<file path="config.mk">
export PLATFORM = ihp-sg13g2
export DESIGN_NAME = lcd_spi_byte_tx
export DESIGN_NICKNAME = d
export VERILOG_FILES = /design/src/rtl/lcd_spi_byte_tx.sv
export SDC_FILE = /design/constraint.sdc
export NUM_CORES = 1
export LEC_CHECK = 0
export BUFFER_PORTS_ARGS = -buffer_cell sg13g2_buf_2
export CAP_MARGIN = 20
export CELL_PAD_IN_SITES_DETAIL_PLACEMENT = 0
export CELL_PAD_IN_SITES_GLOBAL_PLACEMENT = 2
export CORE_AREA = 18 18 81 84
export DETAILED_ROUTE_END_ITERATION = 12
export DIE_AREA = 0 0 99 102
export PLACE_DENSITY_LB_ADDON = 0.08
export SETUP_SLACK_MARGIN = 0.3
export SLEW_MARGIN = 20
export SYNTH_ARGS = -nofsm -noshare
export SYNTH_HDL_FRONTEND = slang
export SYNTH_SLANG_ARGS = --single-unit
</file>
<file path="constraint.sdc">
create_clock -name clk_25MHz -period 1.8 [get_ports clk_25MHz]
set_clock_uncertainty 0.15 [all_clocks]
set_input_delay 0.18 -clock clk_25MHz [delete_from_list [all_inputs] [get_ports clk_25MHz]]
set_output_delay 0.18 -clock clk_25MHz [all_outputs]
set_load 0.02 [all_outputs]
</file>
<file path="src/rtl/lcd_spi_byte_tx.sv">
// LCD SPI byte transmitter: one byte + D/C flag per valid/ready handshake, shifted MSB-first; `LCD_SPI_MODE3_EN selects SCLK idle-high.
// Latency: first SCLK rising edge CLK_DIV cycles after accept; 16*CLK_DIV cycles per byte, 17*CLK_DIV to CS high for an isolated byte.
// Backpressure: tx_ready only in IDLE or on the last-bit boundary cycle; tx_valid need not be held.
module lcd_spi_byte_tx #(
    parameter int CLK_DIV = 1
) (
    input  logic       clk_25MHz,
    input  logic       rst_n,
    input  logic       tx_valid,
    output logic       tx_ready,
    input  logic [7:0] tx_data,
    input  logic       tx_dc,
    output logic       busy,
    output logic       lcd_cs,
    output logic       lcd_dc,
    output logic       lcd_sclk,
    output logic       lcd_mosi
);

    localparam int DIV_W = (CLK_DIV > 1) ? $clog2(CLK_DIV) : 1;
    localparam logic [DIV_W-1:0] DIV_LAST = DIV_W'(CLK_DIV - 1);

    localparam logic [1:0] ST_IDLE  = 2'd0;
    localparam logic [1:0] ST_SHIFT = 2'd1;
    localparam logic [1:0] ST_HOLD  = 2'd2;

`ifdef LCD_SPI_MODE3_EN
    localparam logic SCLK_IDLE = 1'b1;
`else
    localparam logic SCLK_IDLE = 1'b0;
`endif

    logic [1:0]       state_q,   state_d;
    logic [DIV_W-1:0] div_cnt_q, div_cnt_d;
    logic [2:0]       bit_cnt_q, bit_cnt_d;
    logic             phase_q,   phase_d;
    // Only the bits still to be sent; bit 7 goes straight to lcd_mosi on load.
    logic [6:0]       shift_q,   shift_d;
    logic             cs_q,      cs_d;
    logic             dc_q,      dc_d;
    logic             sclk_q,    sclk_d;
    logic             mosi_q,    mosi_d;

    logic tick;
    logic last_bit;
    logic load;

    assign tick     = (div_cnt_q == DIV_LAST);
    assign last_bit = (state_q == ST_SHIFT) && phase_q && tick && (bit_cnt_q == 3'd7);
    assign tx_ready = (state_q == ST_IDLE) || last_bit;
    assign load     = tx_valid && tx_ready;
    assign busy     = (state_q != ST_IDLE);

    assign lcd_cs   = cs_q;
    assign lcd_dc   = dc_q;
    assign lcd_sclk = sclk_q;
    assign lcd_mosi = mosi_q;

    always_comb begin
        state_d   = state_q;
        div_cnt_d = div_cnt_q;
        bit_cnt_d = bit_cnt_q;
        phase_d   = phase_q;
        shift_d   = shift_q;
        cs_d      = cs_q;
        dc_d      = dc_q;
        sclk_d    = sclk_q;
        mosi_d    = mosi_q;

        if (state_q != ST_IDLE) begin
            div_cnt_d = tick ? '0 : div_cnt_q + DIV_W'(1);
        end

        case (state_q)
            ST_IDLE: begin
            end
            ST_SHIFT: begin
                if (tick) begin
                    if (!phase_q) begin
                        phase_d = 1'b1;
                        sclk_d  = 1'b1;
                    end else if (bit_cnt_q != 3'd7) begin
                        sclk_d    = 1'b0;
                        mosi_d    = shift_q[6];
                        shift_d   = {shift_q[5:0], 1'b0};
                        bit_cnt_d = bit_cnt_q + 3'd1;
                        phase_d   = 1'b0;
                    end else if (!tx_valid) begin
                        sclk_d  = 1'b0;
                        state_d = ST_HOLD;
                    end
                end
            end
            ST_HOLD: begin
                if (tick) begin
                    cs_d    = 1'b1;
                    sclk_d  = SCLK_IDLE;
                    state_d = ST_IDLE;
                end
            end
            default: begin
                state_d = ST_IDLE;
            end
        endcase

        // A load overrides everything: from IDLE, or back-to-back at the last-bit boundary.
        if (load) begin
            shift_d   = tx_data[6:0];
            mosi_d    = tx_data[7];
            dc_d      = tx_dc;
            cs_d      = 1'b0;
            sclk_d    = 1'b0;
            bit_cnt_d = 3'd0;
            phase_d   = 1'b0;
            div_cnt_d = '0;
            state_d   = ST_SHIFT;
        end
    end

    always_ff @(posedge clk_25MHz or negedge rst_n) begin
        if (!rst_n) begin
            state_q   <= ST_IDLE;
            div_cnt_q <= '0;
            bit_cnt_q <= 3'd0;
            phase_q   <= 1'b0;
            shift_q   <= 7'd0;
            cs_q      <= 1'b1;
            dc_q      <= 1'b0;
            sclk_q    <= SCLK_IDLE;
            mosi_q    <= 1'b0;
        end else begin
            state_q   <= state_d;
            div_cnt_q <= div_cnt_d;
            bit_cnt_q <= bit_cnt_d;
            phase_q   <= phase_d;
            shift_q   <= shift_d;
            cs_q      <= cs_d;
            dc_q      <= dc_d;
            sclk_q    <= sclk_d;
            mosi_q    <= mosi_d;
        end
    end

endmodule

</file>
==> metrics, run 1 <==
Synth Area per Inst=18.5 um2; Synth top cells by count=dfrbpq_1, o21ai_1, inv_1; Worst-Skew Late Latency=around 200 ps; Die Area=~10000 um2; final setup fails=0; TAP cells=0; share of the synthesized area in the top cell type=57.1%; TNS Setup=0 ps; Critical Path Max Stage Delay=250 ps; HP Class=in2async; Top FF cell, synth=dfrbpq_1; Worst Setup End Kind=flop; CTS tree=done; #FFs+latches synth=17; Power per Cell Area=roughly 800 nW/um2; starting density of the core=36.4%; number of global-route vias before repair=slightly below 700; routed wire length=2730 um; Synth area leaders=dfrbpq_1, mux2_1, o21ai_1; fin util=between 40% and 50%; gpl congestion=0.483; DIE HEIGHT=102 um; CTS Buffer Depth=2; P_int=slightly above 1 mW; H-tree depth=2; share of cells above drive strength 1=22.8%; Combinational Power Share=around 33%; io pins=18; post-synth top area cell=dfrbpq_1; first-pass GRT wire length=roughly 4300 um; placed inst area=1620 um2; remaining antenna violation count=0; CP top delay family=simple AND/OR/NAND/NOR gates; switching pwr=~420 uW; Post-layout nets=125; Vias/cell=roughly 5.8; CP required=around 1700 ps; Clock Sinks=17; DRC viols=0; status=complete, no violations; Crit path buffers/inverters=1; area of the multi-input gates=~540 um2; row cnt=17; Hold Fails Final Rpt=0; final std cells w/o fill=approximately 110; Max Cap Viol=0; die width=99 um; largest net degree at the start of global routing=9; sequential-to-total area share from yosys stat=~57%; Antenna diodes=0; Layout area overhead=21.6%; WS Path Type=reg2reg; Critical-path top delay cell=dfrbpq_1; count leader, synth=dfrbpq_1; Pins Over Slew Limit=0; Clk Tree Root Cell=buf_2; DR vias=about 660; core area=approximately 4000 um2; Netlist cell types=22; VDD IR max=around 7 mV; leakage=145 nW; CTS clk-pin slew, worst paths=60 ps; Starting DRT DRC Count=55; crit path DAT=roughly 1200 ps; port bufs=17; clock group share of total power=between 10% and 20%; cts bufs inserted=5; Reg power frac=between 50% and 60%; Design Area, Final=~1800 um2; routed len/inst=24.0 um; Rel. slew slack=between 90% and 100%; CP max FO=6; dpl hpwl=around 2000 um; post-synth design cell area=about 1500 um2; Sequential Area=833 um2; DRT Pass-1 Iters=4; Crit path depth=5; Startpoint Class=flop; RSZ-0062 raised after global routing=no; GRT Total Usage=4.23%; Worst Max-Slew Pin Slew=239 ps; worst hold slack=~28 ps; Mapped Nets=between 90 and 100; R2R depth=5; Placed Instances=99; fillers=between 200 and 300; Congestion Overflow GR=0; Max Freq=roughly 780 MHz; Tcrit/Tclk final=a little under three quarters; switching share of power=29.0%; Ys Warns=1; max-fanout violation count=0; critical path cell sequence=nand3b_1 > nor2_2 > buf_1 > or2_2 > o21ai_1; shortest period the worst path allows=1280 ps; Cells after Synth=between 70 and 80; initial antenna violation count=0; cts repair resizes=0
[stage by stage]
step / setup slack, ps / power, mW
finish: 517 / 1.43
CTS: 386 / 1.43
global route: 409 / 1.53
detailed placement: 406 / 1.28
floorplan: 661 / 1.15
global placement: 469 / 1.28
[layout make-up]
type	count	share of cell area, %
clock inverters	3	0.920
multi-input cells	50	30.3
flip-flops and latches	17	46.9
repair buffers	30	16.6
clock buffers	5	2.56
inverters	9	2.76
[registers in the layout (all words and copies together), names as in the netlist]
register / flops
bit_cnt_q: 3
shift_q: 7
lcd_cs: 1
state_q: 2
lcd_dc: 1
lcd_sclk: 1
phase_q: 1
lcd_mosi: 1
[layout by cell type (no fill, tap or decap), types with 2 or more instances in the layout]
cell / instances
nor2_1: 2
buf_1: 8
mux2_1: 6
dfrbpq_1: 17
buf_2: 22
o21ai_1: 12
nand2b_1: 5
or2_2: 2
nand3_1: 3
nor3_1: 2
a22oi_1: 5
dlygate4sd3_1: 5
inv_1: 12
a21oi_1: 5
[power groups by stage]
stage,logic (mW),clock network (mW),registers (mW)
floorplan,0.335,0,0.813
global placement,0.461,0,0.819
detailed placement,0.458,0,0.819
CTS,0.466,0.158,0.810
global route,0.524,0.178,0.826
finish,0.472,0.155,0.808
[metal layers]
| metal | track usage [%] | vias up | wire length, um |
|---|---|---|---|
| Metal1 | - | 353 | - |
| Metal2 | 11.6 | 291 | 1460 |
| Metal3 | 5.76 | 20 | 1130 |
| Metal4 | 0.188 | 0 | 144 |
| Metal5 | 0 | - | 0 |
[final timing paths]
check,start,to,slack (ps)
max in group asynchronous,rst_n,shift_q[5]$_DFFE_PN0P_,1160
min,rst_n,lcd_sclk$_DFFE_PN0P_,30
min in group clk_25MHz,tx_data[1],shift_q[1]$_DFFE_PN0P_,30
max,phase_q$_DFFE_PN0P_,shift_q[6]$_DFFE_PN0P_,520
min reg2reg,shift_q[4]$_DFFE_PN0P_,shift_q[4]$_DFFE_PN0P_,160
max reg2reg,phase_q$_DFFE_PN0P_,shift_q[6]$_DFFE_PN0P_,520
[worst reg2reg max path, delay by kind of cell (launching register included)]
family	cells	stage delay [ps]
AND/OR/NAND/NOR	3	550
flip-flops	1	250
buffers and inverters	1	150
AO/OA/AOI/OAI	1	70
[timing repair]
| item | in CTS | in global routing |
|---|---|---|
| hold buffers | 1 | 4 |
| setup endpoints to repair | 0 | 6 |
| endpoints found under the hold margin | 1 | 4 |
| setup buffers | 0 | 2 |
[cells by family (layout without fill, tap and decap cells)]
kind of cell	Yosys count	in the layout	synth area share [%]
buffers and inverters	12	47	6.10
AOI/OAI and AO/OA	23	23	15.3
xor gates and xnor gates	1	1	0.995
muxes	6	6	7.46
DFF	17	17	57.1
and+or+nand+nor	20	20	13.1
Power figures use the tool's default switching activity.
==> run 2, diff against run 1 <==
Settings changed: CORE_AREA 18 18 81 84 to unset, CORE_MARGIN set to 18, CORE_UTILIZATION set to 36, DIE_AREA 0 0 99 102 to unset.
Clock period 1.8 ns to 1.28 ns, I/O delays scaled along.
==> run 2 against run 1 <==
  * Clock power is 34% higher
  * Cell count increased by 22%
  * Final area increased by 19%
  * Setup slack got worse by 320 ps
  * Flip-flop and latch count unchanged
  * Power increased by 58%
  * Register-to-register slack lost 320 ps
  * Sequential share of layout area shrank 6.8 points
  * Via count grew 12%
  * Hold slack lost 13 ps
  * Global-route usage rose by 0.45 points
  * Maximum frequency up 19%
  * Critical path type unchanged
  * Highest routed layer unchanged
==> metrics, run 2 (synthesis results as in run 1) <==
status=complete, no violations; starting density of the core=38.1% (+1.7 points); port bufs=17 (unchanged); Worst Hold Endpoint=lcd_sclk$_DFFE_PN0P_; worst r2r src=bit_cnt_q[1]$_DFFE_PN0P_; routed wire length=3010 um (+10%); Worst Setup End Kind=flop; Clk Tree Root Cell=buf_2; Post-Place Worst Slack=108 ps (-299 ps); DRC viols=0 (unchanged); crit path DAT=1010 ps (-200 ps); cts bufs inserted=5 (unchanged); Metal4 Resource Use GR=0.202% (+0.014 points); Layout area overhead=44.3%; Rel. slew slack=90.6% (about the same); largest net degree at the start of global routing=9 (unchanged); leakage=124 nW (-15%); Reg2Reg Setup Slack=200 ps (-320 ps); setup ws final=198 ps (-319 ps); Max Freq=924 MHz (+19%); most frequent cells in the layout=buf_2, buf_1, inv_1, o21ai_1; Antenna diodes=0 (unchanged); Tcrit/Tclk final=84.5% (+13 points); Metal2 usage=11.5% (-0.15 points); R2R depth=5 (unchanged); worst hold slack=15.5 ps (-12.6 ps); share of cells above drive strength 1=33.1% (+10 points); Hold Fails Final Rpt=0 (unchanged); initial antenna violation count=0 (unchanged); CTS clk-pin slew, worst paths=60 ps (about the same); Reg power frac=50.3% (-6.0 points); Worst Hold Launch=tx_valid; final setup fails=0 (unchanged); Die Area=9930 um2 (-1.7%); routed len/inst=21.7 um (-9.7%); Starting DRT DRC Count=33 (-40%); first-pass GRT wire length=4780 um (+12%); H-tree depth=2 (unchanged); DRT Pass-1 Iters=4 (unchanged); switching pwr=639 uW (+54%); VDD IR max=6.37 mV (-8.2%); Design Area, Final=2100 um2 (+19%); switching share of power=28.2% (-0.73 points); RSZ-0062 raised after global routing=yes; CP required=1210 ps (-520 ps); WHS Path Cells=3; fin util=54.9% (+11 points); P_int=1.62 mW (+59%); DR vias=741 (+12%); Largest Register=shift_q; Worst Max-Slew Pin Slew=236 ps (-2.09 ps); placed inst area=1640 um2 (+1.6%); number of global-route vias before repair=774 (+13%); Pins Over Slew Limit=0 (unchanged); Vias/cell=5.33 (-8.5%); TAP cells=0 (unchanged); CTS Buffer Depth=2 (unchanged); clock group share of total power=9.2% (-1.6 points); shortest period the worst path allows=1080 ps (-201 ps); dpl hpwl=1980 um (-0.54%); GRT Total Usage=4.68% (+0.45 points); remaining antenna violation count=0 (unchanged); Clock Sinks=17 (unchanged); max reg flops=7 (unchanged); WS Path Type=reg2reg; row cnt=16 (-1); TNS Setup=0 ps (unchanged); Congestion Overflow GR=0 (unchanged); Combinational Power Share=40.5% (+7.6 points); Startpoint Class=flop; die width=99.7 um (+0.66%); worst reg2reg endpoint=shift_q[3]$_DFFE_PN0P_; top flop regs=shift_q (7), bit_cnt_q (3), state_q (2); most common cell after layout, fill and taps aside=buf_2; Post-layout nets=150 (+20%); GRT Metal3 Usage=7.56% (+1.8 points); Worst-Skew Late Latency=190 ps (about the same); max-fanout violation count=0 (unchanged); GRT busiest layer=Metal2; Power per Cell Area=1080 nW/um2 (+33%); Max Cap Viol=0 (unchanged); gpl congestion=0.454 (-6.0%); io pins=18 (unchanged); DIE HEIGHT=99.7 um (-2.3%); CTS tree=done; core area=3830 um2 (-4.4%); CP max FO=4 (-2); HP Class=in2reg
[run 2: changes by cell type in the layout (fill, tap and decap cells not counted), moves of 2 or more]
cell / delta
a21oi_2: +2
dfrbpq_1: -6
a21oi_1: -2
dfrbpq_2: +6
buf_2: +7
buf_8: +3
buf_1: +9
dlygate4sd3_1: +6
[run 2: worst max-delay path by stage]
stage,startpoint,end,cells after the start
2_1_floorplan,state_q[0]$_DFFE_PN0P_,shift_q[2]$_DFFE_PN0P_,5
3_3_place_gp,bit_cnt_q[0]$_DFFE_PN0P_,shift_q[5]$_DFFE_PN0P_,5
3_5_place_dp,bit_cnt_q[0]$_DFFE_PN0P_,shift_q[4]$_DFFE_PN0P_,5
4_1_cts,bit_cnt_q[2]$_DFFE_PN0P_,tx_ready,4
5_1_grt,bit_cnt_q[2]$_DFFE_PN0P_,tx_ready,4
6_report,bit_cnt_q[1]$_DFFE_PN0P_,shift_q[3]$_DFFE_PN0P_,5
[run 2: final cells by class]
cell class | count | area [um2]
Fill cell | 211 | 1730
Sequential cell | 17 | 844
Multi-Input combinational cell | 50 | 559
Clock inverter | 3 | 16.3
Inverter | 9 | 49.0
Timing Repair Buffer | 55 | 591
Clock buffer | 5 | 45.4
[run 2: power by group through the flow]
stage | logic (mW) | clock network [mW] | registers [mW]
2_1_floorplan | 0.486 | 0 | 1.16
3_3_place_gp | 0.656 | 0 | 1.15
3_5_place_dp | 0.662 | 0 | 1.16
4_1_cts | 0.890 | 0.214 | 1.13
5_1_grt | 1.00 | 0.244 | 1.16
6_report | 0.917 | 0.208 | 1.14
[run 2: repair_timing]
action / 4_1_cts / 5_1_grt
gates resized for setup: 13 / 3
pin swaps: 11 / 4
hold endpoints to repair: 12 / 0
setup endpoints to repair: 15 / 16
hold buffers: 11 / 0
setup buffers: 15 / 4
[run 2: per-layer routing]
metal / wire, um / vias to the layer above
Metal4: 76 / 0
Metal5: 0 / -
Metal1: - / 405
Metal2: 1680 / 320
Metal3: 1250 / 16
[run 2: stage by stage]
step                      total power [mW]  std cells
after floorplan                       1.64         79
after global placement                1.81        101
after detailed placement              1.82        101
after CTS                             2.23        135
after global routing                  2.41        139
final                                 2.26        139
[run 2: worst max-delay path, cell delays in order (launching register included)]
cell      delay, ps
dfrbpq_2        220
nand4_1         100
buf_2           110
a21oi_2         110
buf_2           120
mux2_1          160
==> run 3, diff against run 2 <==
Clock period 1.28 ns to 1.1 ns, I/O delays scaled along.
==> run 3 against run 2 <==
  * The run now ends with negative setup slack unresolved
  * Global-route usage is 0.20 points lower
  * Sequential power is 16% higher
  * Flip-flop and latch count stayed put
  * Combinational power increased by 36%
  * First-iteration DRC count is 30% higher
  * Critical endpoint is now lcd_dc$_DFFE_PN0P_
==> metrics, run 3 (synthesis results as in run 1) <==
Power per Cell Area=1190 nW/um2 (+11%); Antenna diodes=0 (unchanged); DRC viols=0 (unchanged); switching pwr=785 uW (+23%); Reg power frac=46.8% (-3.5 points); Pins Over Slew Limit=0 (unchanged); first-pass GRT wire length=4690 um (-1.9%); Die Area=9930 um2 (unchanged); core area=3830 um2 (unchanged); Worst-Skew Late Latency=190 ps (about the same); cell mode on critical path=buf_1; switching share of power=27.9% (-0.36 points); CTS clk-pin slew, worst paths=60 ps (about the same); Largest Register=shift_q; Combinational Power Share=44.3% (+3.8 points); critical path cell sequence=nand4_1 > buf_1 > a21oi_2 > buf_1 > buf_1 > mux2_1; GRT Total Usage=4.49% (-0.20 points); remaining antenna violation count=0 (unchanged); DRT Pass-1 Iters=4 (unchanged); gpl congestion=0.453 (-0.26%); CTS Buffer Depth=2 (unchanged); dpl hpwl=1960 um (-1.1%); routed len/inst=19.7 um (-9.1%); Post-Place Worst Slack=-9.37 ps (-117 ps); most frequent cells in the layout=buf_1, buf_2, o21ai_1, dlygate4sd3_1; wl on Metal2=1660 um (-1.4%); Post-layout nets=161 (+7.3%); VDD IR max=9.70 mV (+52%); Starting DRT DRC Count=43 (+30%); worst hold slack=45.5 ps (+30.0 ps); P_int=2.03 mW (+25%); max-fanout violation count=0 (unchanged); Worst Setup End Kind=flop; Vias/cell=5.19 (-2.6%); H-tree depth=2 (unchanged); failing checks=negative setup slack; Hold Fails Final Rpt=0 (unchanged); Startpoint Class=flop; CP top delay family=buffers and inverters; final setup fails=8 (+8); DR WL Metal4=26 um (-66%); cts bufs inserted=5 (unchanged); Max Freq=855 MHz (-7.5%); initial antenna violation count=0 (unchanged); Clk Tree Root Cell=buf_2; row cnt=16 (unchanged); Rel. slew slack=90.3% (-0.29 points); Max Cap Viol=0 (unchanged); WS Path Type=reg2reg; Tcrit/Tclk final=106% (+22 points); CTS tree=done; Layout area overhead=62.3%; io pins=18 (unchanged); CP max FO=4 (unchanged); largest net degree at the start of global routing=9 (unchanged); status=complete, but fails checks; Critical-path top delay cell=dfrbpq_2; RSZ-0062 raised after global routing=yes; Clock Sinks=17 (unchanged); crit path DAT=1100 ps (+90 ps); top flop regs=shift_q (7), bit_cnt_q (3), state_q (2); Critical Path Max Stage Delay=210 ps (about the same); routed wl Metal3=1270 um (+1.4%); routed wire length=2960 um (-1.9%); TAP cells=0 (unchanged); starting density of the core=38.1% (unchanged); HP Class=in2reg; fillers=206 (-2.4%); DR vias=779 (+5.1%); die width=99.7 um (unchanged); CP required=1030 ps (-180 ps); Congestion Overflow GR=0 (unchanged); most common cell after layout, fill and taps aside=buf_1; leakage=111 nW (-10%); setup ws final=-69.6 ps (-268 ps); clock group share of total power=8.9% (-0.3 points); number of global-route vias before repair=822 (+6.2%); share of cells above drive strength 1=35.3% (+2.2 points); Design Area, Final=2370 um2 (+13%); placed inst area=1680 um2 (+2.4%); Worst Max-Slew Pin Slew=244 ps (+7.31 ps); port bufs=17 (unchanged); shortest period the worst path allows=1170 ps (+87.6 ps); Crit path buffers/inverters=3 (+1); DIE HEIGHT=99.7 um (unchanged); max reg flops=7 (unchanged)
-- run 3: changes by cell type in the layout (fill, tap and decap cells not counted), moves of 2 or more --
cell	change
inv_1	-2
buf_8	+6
buf_16	+2
inv_2	+2
buf_2	-6
buf_1	+8
-- run 3: power by group through the flow --
stage          Clock (mW)  Combinational, mW  Sequential [mW]
6_report            0.250               1.25             1.32
5_1_grt             0.277               1.38             1.34
4_1_cts             0.249               1.09             1.31
3_5_place_dp            0              0.814             1.34
3_3_place_gp            0              0.809             1.34
2_1_floorplan           0              0.573             1.35
-- run 3: final cells by class --
class                      count  area [um2]  share of cell area [%]
clock buffer                   5        45.4                    1.92
clock inverter                 3        16.3                   0.690
inverter                       9        52.6                    2.22
multi-input combinational     50         564                    23.8
sequential                    17         846                    35.7
timing repair buffer          66         844                    35.6
-- run 3: worst paths after layout --
kind | slack, ps | startpoint | cells after the start | to
setup / recovery | -70 | bit_cnt_q[2]$_DFFE_PN0P_ | 6 | lcd_dc$_DFFE_PN0P_
hold / removal | 50 | tx_valid | 4 | bit_cnt_q[0]$_DFFE_PN0P_
setup reg to reg | -70 | bit_cnt_q[2]$_DFFE_PN0P_ | 6 | lcd_dc$_DFFE_PN0P_
hold reg to reg | 160 | shift_q[4]$_DFFE_PN0P_ | 2 | shift_q[4]$_DFFE_PN0P_
max in group asynchronous | 470 | rst_n | 2 | lcd_mosi$_DFFE_PN0P_
min in group asynchronous | 190 | rst_n | 2 | bit_cnt_q[1]$_DFFE_PN0P_
-- run 3: worst reg2reg max path, stage by stage (launching register included) --
cell and delay [ps]:
dfrbpq_2 210, nand4_1 140, buf_1 110, a21oi_2 110, buf_1 110, buf_1 80
mux2_1 150
-- run 3: per-layer routing --
| metal | part of all wire (%) | GRT usage, % | up-vias |
|---|---|---|---|
| Metal5 | 0 | 0 | - |
| Metal1 | - | - | 430 |
| Metal2 | 56 | 11.2 | 343 |
| Metal4 | 0.88 | 0 | 0 |
| Metal3 | 43 | 7.25 | 6 |
-- run 3: metrics by stage --
step	TNS, ps	utilization, %	instances	power (mW)
floorplan	-74.6	-	79	1.92
global placement	0	43.9	104	2.15
detailed placement	-18.2	43.9	104	2.15
CTS	0	55.4	137	2.65
global route	-1180	61.8	150	2.99
finish	-204	61.8	150	2.81
-- run 3: repair_timing --
action / CTS / global route
setup buffers: 14 / 12
hold buffers: 11 / 1
hold endpoints to repair: 12 / 1
endpoints found under the setup margin: 19 / 21
pin swaps: 7 / 11
gates resized for setup: 18 / 15
